**config.mk**
```make
export PLATFORM = ihp-sg13g2
export DESIGN_NAME = coord_scatter_queue
export DESIGN_NICKNAME = d
export VERILOG_FILES = /design/src/rtl/coord_scatter_queue.sv
export SDC_FILE = /design/constraint.sdc
export NUM_CORES = 2
export LEC_CHECK = 0
export BUFFER_PORTS_ARGS = -buffer_cell sg13g2_buf_2
export CORE_MARGIN = 20
export CORE_UTILIZATION = 40
export CTS_BUF_LIST = sg13g2_buf_4
export DETAILED_ROUTE_END_ITERATION = 10
export SETUP_SLACK_MARGIN = 0.4
export SYNTH_ARGS = -nofsm -noshare
export SYNTH_HDL_FRONTEND = slang
export SYNTH_SLANG_ARGS = --single-unit
```
**constraint.sdc**
```tcl
create_clock -name clk -period 17.3 [get_ports clk]
set_input_delay 2.595 -clock clk [delete_from_list [all_inputs] [get_ports clk]]
set_output_delay 2.595 -clock clk [all_outputs]
set_load 0.01 [all_outputs]
```
**src/rtl/coord_scatter_queue.sv**
```systemverilog
// coord_scatter_queue: takes one group of up to LANES candidate (row, col, product)
// triples and drops lanes that are masked off or fall outside the out_dim x out_dim
// plane. It then emits each surviving lane, lowest index first and one per cycle, as
// a linear accumulator address plus bank select.
// Optional build macro: COORD_SCATTER_STATS_EN adds the drop/emit counters and stats_clear.
module coord_scatter_queue #(
    parameter int unsigned LANES     = 16,
    parameter int unsigned PW        = 24,
    parameter int unsigned NUM_BANKS = 8,
    parameter int unsigned ADDR_W    = 18,
    localparam int unsigned BANK_W   = (NUM_BANKS > 1) ? $clog2(NUM_BANKS) : 1
) (
    input  logic                  clk,
    input  logic                  reset_n,
    input  logic                  in_valid,
    output logic                  in_ready,
    input  logic [LANES*16-1:0]   in_row,
    input  logic [LANES*16-1:0]   in_col,
    input  logic [LANES*PW-1:0]   in_product,
    input  logic [LANES-1:0]      in_mask,
    input  logic [8:0]            out_dim,
    output logic                  out_valid,
    input  logic                  out_ready,
    output logic [ADDR_W-1:0]     out_addr,
    output logic [BANK_W-1:0]     out_bank,
    output logic [PW-1:0]         out_product,
    output logic                  group_done,
    output logic                  busy
`ifdef COORD_SCATTER_STATS_EN
    ,
    input  logic                  stats_clear,
    output logic [31:0]           drop_count,
    output logic [31:0]           emit_count
`endif
);

    localparam int unsigned SEL_W = (LANES > 1) ? $clog2(LANES) : 1;
    localparam logic [0:0] S_IDLE = 1'b0;
    localparam logic [0:0] S_SCAN = 1'b1;

    logic [0:0]          state, state_nxt;
    logic [LANES-1:0]    keep, keep_nxt, keep_in, inbound;
    logic [LANES*16-1:0] row_q, col_q;
    logic [LANES*PW-1:0] prod_q;
    logic                accept, hs, load, group_done_nxt;
    logic [15:0]         dim16;
    logic [SEL_W-1:0]    sel;
    logic [15:0]         lane_row, lane_col;
    logic [PW-1:0]       lane_prod;
    logic [ADDR_W-1:0]   lane_addr;

    assign accept = in_valid & in_ready;
    assign hs     = out_valid & out_ready;
    assign dim16  = 16'(out_dim);
    assign keep_in = in_mask & inbound;
    assign load   = (accept | hs) & (keep_nxt != '0);

    // Per-lane bounds check: a clear sign bit makes the unsigned compare equal the signed one
    always_comb begin
        inbound = '0;
        for (int i = 0; i < int'(LANES); i++) begin
            inbound[i] = ~in_row[i*16+15] & (in_row[i*16 +: 16] < dim16)
                       & ~in_col[i*16+15] & (in_col[i*16 +: 16] < dim16);
        end
    end

    // State register
    always_ff @(posedge clk or negedge reset_n) begin
        if (!reset_n) state <= S_IDLE;
        else          state <= state_nxt;
    end

    // Next state, next keep mask and completion pulse
    always_comb begin
        state_nxt      = state;
        keep_nxt       = keep;
        group_done_nxt = 1'b0;
        case (state)
            S_IDLE: begin
                if (accept) begin
                    keep_nxt = keep_in;
                    if (keep_in == '0) group_done_nxt = 1'b1;
                    else               state_nxt      = S_SCAN;
                end
            end
            S_SCAN: begin
                if (hs) begin
                    keep_nxt = keep & (keep - LANES'(1));
                    if (keep_nxt == '0) begin
                        group_done_nxt = 1'b1;
                        state_nxt      = S_IDLE;
                    end
                end
            end
            default: state_nxt = S_IDLE;
        endcase
    end

    // Lowest set lane of the upcoming keep mask, sourced from the inputs on accept
    always_comb begin
        sel = '0;
        for (int i = int'(LANES) - 1; i >= 0; i--) begin
            if (keep_nxt[i]) sel = SEL_W'(i);
        end
        lane_row  = accept ? in_row[sel*16 +: 16]     : row_q[sel*16 +: 16];
        lane_col  = accept ? in_col[sel*16 +: 16]     : col_q[sel*16 +: 16];
        lane_prod = accept ? in_product[sel*PW +: PW] : prod_q[sel*PW +: PW];
        lane_addr = ADDR_W'(lane_row) * ADDR_W'(out_dim) + ADDR_W'(lane_col);
    end

    // Lane storage and registered outputs; the next entry is pre-computed so it lines up with out_valid
    always_ff @(posedge clk or negedge reset_n) begin
        if (!reset_n) begin
            keep        <= '0;
            row_q       <= '0;
            col_q       <= '0;
            prod_q      <= '0;
            in_ready    <= 1'b1;
            busy        <= 1'b0;
            out_valid   <= 1'b0;
            group_done  <= 1'b0;
            out_addr    <= '0;
            out_bank    <= '0;
            out_product <= '0;
        end else begin
            keep       <= keep_nxt;
            in_ready   <= (state_nxt == S_IDLE);
            busy       <= (state_nxt == S_SCAN);
            out_valid  <= (keep_nxt != '0);
            group_done <= group_done_nxt;
            if (accept) begin
                row_q  <= in_row;
                col_q  <= in_col;
                prod_q <= in_product;
            end
            if (load) begin
                out_addr    <= lane_addr;
                out_bank    <= lane_addr[BANK_W-1:0];
                out_product <= lane_prod;
            end
        end
    end

`ifdef COORD_SCATTER_STATS_EN
    logic [31:0] drop_inc;

    // Number of requested lanes that fail the bounds check in the offered group
    always_comb begin
        drop_inc = '0;
        for (int i = 0; i < int'(LANES); i++) begin
            drop_inc = drop_inc + 32'(in_mask[i] & ~inbound[i]);
        end
    end

    // Wrapping statistics counters; clear wins over increment
    always_ff @(posedge clk or negedge reset_n) begin
        if (!reset_n) begin
            drop_count <= '0;
            emit_count <= '0;
        end else if (stats_clear) begin
            drop_count <= '0;
            emit_count <= '0;
        end else begin
            if (accept) drop_count <= drop_count + drop_inc;
            if (hs)     emit_count <= emit_count + 32'd1;
        end
    end
`endif

endmodule

```
# Word-level counts from Yosys, hierarchy flattened
# Cells that the tools add are included.
[totals]
reg_bits = 961
out_inout_bits = 49
inputBits = 925
elab_cells = 176
[classes]
bitwise = 88
n_lt_le_gt_ge = 32
mul = 2
shift = 6
reduce_logical = 3
n_addsub = 2
n_mux = 32
[ops]
columns = ["op", "n"]
rows = [
  ["variable part select 256 x 9 -> 16 bit", 4],
  ["variable part select 384 x 10 -> 24 bit", 2],
  ["< comparator 16 x 9 -> 1 bit", 32],
  ["2-to-1 mux 16 bit", 4],
  ["2-to-1 mux 4 bit", 16],
  ["bitwise AND 1 bit", 51],
  ["NOT 1 bit", 34],
  ["bitwise AND 16 bit", 2],
  ["zero test 16 bit", 2],
  ["case mux 16 bit (2 select lines)", 1],
  ["2-to-1 mux 24 bit", 1],
  ["adder 18 x 16 -> 18 bit", 1],
  ["multiplier 16 x 9 -> 18 bit", 1],
  ["nonzero test 16 bit", 1],
  ["subtractor 16 x 1 -> 16 bit, second input constant", 1],
  ["2-to-1 mux 1 bit", 8],
  ["multiplier 4 x 2 -> 6 bit, second input constant", 1],
  ["case mux 1 bit (2 select lines)", 2],
  ["OR 1 bit", 1],
]

# Logic depth before layout (Yosys ltp)
[depth]
depth_word = 27
mapped_depth = 49
depth_no_buf = 32

# Worst setup path before layout
# Ideal clock, no wire load.
[synth_timing]
path_type = "in2reg"
from = "input port out_dim[6]"
to = "register out_addr[17]"
setup_ns = 0.123
path_stages = 42
arrival_time_ns = 7.673
path_slack_ns = 9.505
t_required_ns = 17.177
n_path_buf = 23
path_cell_list = "buf_8 > buf_16 > buf_16 > a221oi_1 > nand2_1 > a221oi_1 > or4_1 > a221oi_1 > a221oi_1 > o21ai_1 > a21oi_2 > buf_8 > buf_16 > buf_16 > buf_8 > buf_8 > buf_8 > buf_8 > [... 6 more ...] > buf_4 > buf_4 > buf_4 > buf_4 > buf_2 > mux4_1 > mux4_1 > mux2_1 > nand2_1 > nor2b_1 > xnor2_1 > nand3_1 > buf_1 > nand4_1 > nand4_1 > buf_4 > or4_1 > nand4_1"
[synth_between]
elab_chain_cells = 27
elab_cells_between_ends = 109
classes_between = "add/sub: 1; mul: 1; order compare: 32; shift: 4; mux: 20; bitwise: 50; reduce/logical: 1"
[synth_rtl]
columns = ["element", "line_no", "text"]
rows = [
  ["from (decl)", "21", "input logic [8:0] out_dim,"],
  ["< comparator 16 x 9 -> 1 bit", "62", "inbound[i] = ~in_row[i*16+15] & (in_row[i*16 +: 16] < dim16)"],
  ["bitwise AND 1 bit", "62", ""],
  ["bitwise AND 1 bit (2 in a row)", "63", "& ~in_col[i*16+15] & (in_col[i*16 +: 16] < dim16);"],
  ["bitwise AND 16 bit", "55", "assign keep_in = in_mask & inbound;"],
  ["2-to-1 mux 16 bit", "80", "if (accept) begin"],
  ["case mux 16 bit (2 select lines)", "78", "case (state)"],
  ["2-to-1 mux 4 bit (16 in a row)", "103", "if (keep_nxt[i]) sel = SEL_W'(i);"],
  ["variable part select 256 x 9 -> 16 bit", "105", "lane_row = accept ? in_row[sel*16 +: 16] : row_q[sel*16 +: 16];"],
  ["2-to-1 mux 16 bit", "105", ""],
  ["multiplier 16 x 9 -> 18 bit", "108", "lane_addr = ADDR_W'(lane_row) * ADDR_W'(out_dim) + ADDR_W'(lane_col);"],
  ["adder 18 x 16 -> 18 bit", "108", ""],
  ["to (signal assigned)", "137", "out_addr <= lane_addr;"],
  ["to (decl)", "24", "output logic [ADDR_W-1:0] out_addr,"],
]
# Parallel ways exist; a longest one is shown, timed or not.
# A chain may end at the register's enable or synchronous reset.

# Final worst setup path
# Ends and elaborated chain as after synthesis.

==> impl_metrics.ini <==
[run_status]
status = finished with violations
violations = fanout limit

[synth]
synth_top_area_share_pct = 41.4
synth_cell_types = 40
ys_seq_elements = 958
yosysTopAreaCell = dfrbpq_1
ys_warn_count = 1
synthTopCellsByCount = 958 x dfrbpq_1, 877 x mux2_1, 516 x mux4_1
syn_inst = 5505
netlist_top_cells_area = dfrbpq_1 41%, mux4_1 17%, mux2_1 14%, o21ai_1 3.3%, nand2_1 2.7%
avgSynthCellArea_sq_um = 20.6
ys.flop_type = dfrbpq_1
syn_area_sq_mm = 0.113
yosysMostFrequentCell = dfrbpq_1
mappedNetlistNets = 6430
yosysSeqAreaShare_pct = 41.4

[routing]
drt.antenna.violating_nets = 0
first_pass_iters = 5
vias = 52608
post_drt_wl_per_cell_microns = 51.3
wl_metal4_microns = 22300
drt-metal2-wl_microns = 159000
vias_per_cell = 7.60
drt_iter0_drc = 4143
wl_metal3_microns = 167000
routed_wl_microns = 355000
drc = 0

[cts]
cts.sinks = 958
postCtsHoldBufs = 0
clkTransAtPathRegs_ps = 50
cts-resized-gates = 0
cts_root_buffer = buf_4
tritoncts = done
numCtsBuffers = 220
htree_levels = 5
clk_latency_ps = 730
cts_buffer_depth = 4
postCtsSetupBuffers = 0

[timing]
hold_viol_final = 0
tns_ps = 0
period_needed_ps = 10410
worstMarginPinSlew_ps = 1060
fin_crit_sh_pct = 60.2
rsz0062_at_grt = false
slew_headroom_pct = 57.7
drv_fanout = 1
setup-violations-final = 0
drv_slew = 0
finClkSkew_ps = 49.0
timing.fmax_mhz = 96.0

[worst_setup_path]
r2r_cells = 38
slowest_stage = nand4_1
crit_path_max_incr_delay_ps = 560
r2r_start = in_ready
critPathCaptureType = register
critPathLaunchType = input port
crit_fanout = 8
rrSetupSlack_ps = 9470
critPathKind = input port to register
critPathRequiredTime_ps = 17870
cp-startpoint = out_dim[6]
worstPathArrival_ps = 10980
timing.rr.end = out_addr[17]
endpoint = out_addr[17]
cp_common_cell = buf_1

[power]
irDropWorstVdd_v = 0.00245
p_per_area_mw_per_mm2 = 52.4
power.total_mw = 6.54
cellLeakagePower_nw = 10600

[global_route]
antenna_found_initial = 5
grt_pass1_vias = 53471
grt_use_total_pct = 13.4
grt_max_degree = 17
grt_pass1_wl_microns = 486000
grt-ovfl-total = 0

[cells_and_area]
area_growth_pct = 10.1
fin_nets = 7731
drive_above_1_share_pct = 18.5
finish.utilization_pct = 44.3

[floorplan]
taps = 0
coreArea_sq_mm = 0.281
fp.dieW_microns = 572
num_rows = 140
io_pins = 974
die_h_microns = 572
initial_core_util_pct = 40.3
die_area_sq_mm = 0.328

[placed_design]
port_buffers = 973
gp_congestion = 0.652
hpwl_microns = 300000

[hold_path]
hold_path.class = register to register

[job]
maxCapViolCount = 0
-- report_power, final --
part	switching, mW	internal (mW)
Sequential	0.0944	3.24
Combinational	1.13	0.933
Clock	0.611	0.517
Total	1.83	4.69
-- metrics by stage --
stage / hold slack [ps] / area (sq um) / std cells / setup slack (ps)
3_5_place_dp: 277 / 121000 / 6584 / 6050
6_report: 287 / 125000 / 6920 / 6890
2_1_floorplan: 262 / 113000 / 5505 / 9500
5_1_grt: 301 / 125000 / 6919 / 6020
3_3_place_gp: 273 / 121000 / 6584 / 6160
4_1_cts: 289 / 125000 / 6918 / 6860
-- logic make-up after synthesis --
logic type	count (synthesis)	share of synthesized area (%)
compound gates	836	7.61
xor+xnor	193	2.47
buf+inv	779	6.61
flops	958	41.4
mux	1393	31.4
simple gates	1346	10.5
-- layer usage --
layer / global-route usage, % / up-vias / share of wire, %
Metal1: - / 24281 / -
Metal2: 29.1 / 25623 / 45
Metal3: 23.1 / 2441 / 47
Metal4: 1.26 / 263 / 6.3
Metal5: 0.693 / - / 1.8
-- state kept, by name (all words and copies together), names as in the netlist --
| register | count |
|---|---|
| prod_q | 384 |
| out_product | 24 |
| in_ready | 1 |
| col_q | 256 |
| busy | 1 |
| row_q | 256 |
| out_valid | 1 |
| group_done | 1 |
| out_addr | 18 |
| keep | 16 |
-- how the worst min path moves through the flow --
stage / start / end / cells after the start
4_1_cts: col_q[224] / col_q[224] / 2
3_5_place_dp: row_q[65] / row_q[65] / 2
6_report: out_addr[3] / out_addr[3] / 2
2_1_floorplan: col_q[130] / col_q[130] / 2
3_3_place_gp: row_q[16] / row_q[16] / 2
5_1_grt: row_q[33] / row_q[33] / 2
-- cell type report --
class / instances / area (sq um)
sequential: 958 / 46900
timing repair buffer: 1625 / 13600
fill: 16199 / 157000
multi-input combinational: 3768 / 58900
clock inverter: 103 / 684
clock buffer: 231 / 3350
inverter: 233 / 1290
antenna: 2 / 10.9
-- critical path: cells and delay by family --
| family | cells | cell delay, ps |
|---|---|---|
| xor+xnor | 1 | 280 |
| buf+inv | 11 | 2080 |
| mux | 1 | 270 |
| simple gates | 15 | 2880 |
| compound gates | 13 | 2860 |
-- cells in the final DEF (no fill, tap or decap), drive strengths merged --
cell,n
o21ai,418
and4,14
a21o,67
xor2,53
nand4,56
a221oi,113
nand2b,146
nor2,160
nor3,76
mux2,877
mux4,516
or2,48
inv,336
dfrbpq,958
a21oi,146
and3,26
and2,61
antennanp,2
or3,13
nor4,84
buf,1856
nand3b,11
nor2b,106
a22oi,92
xnor2,140
or4,22
nand3,92
nand2,431
(Power assumes the default switching activity.)
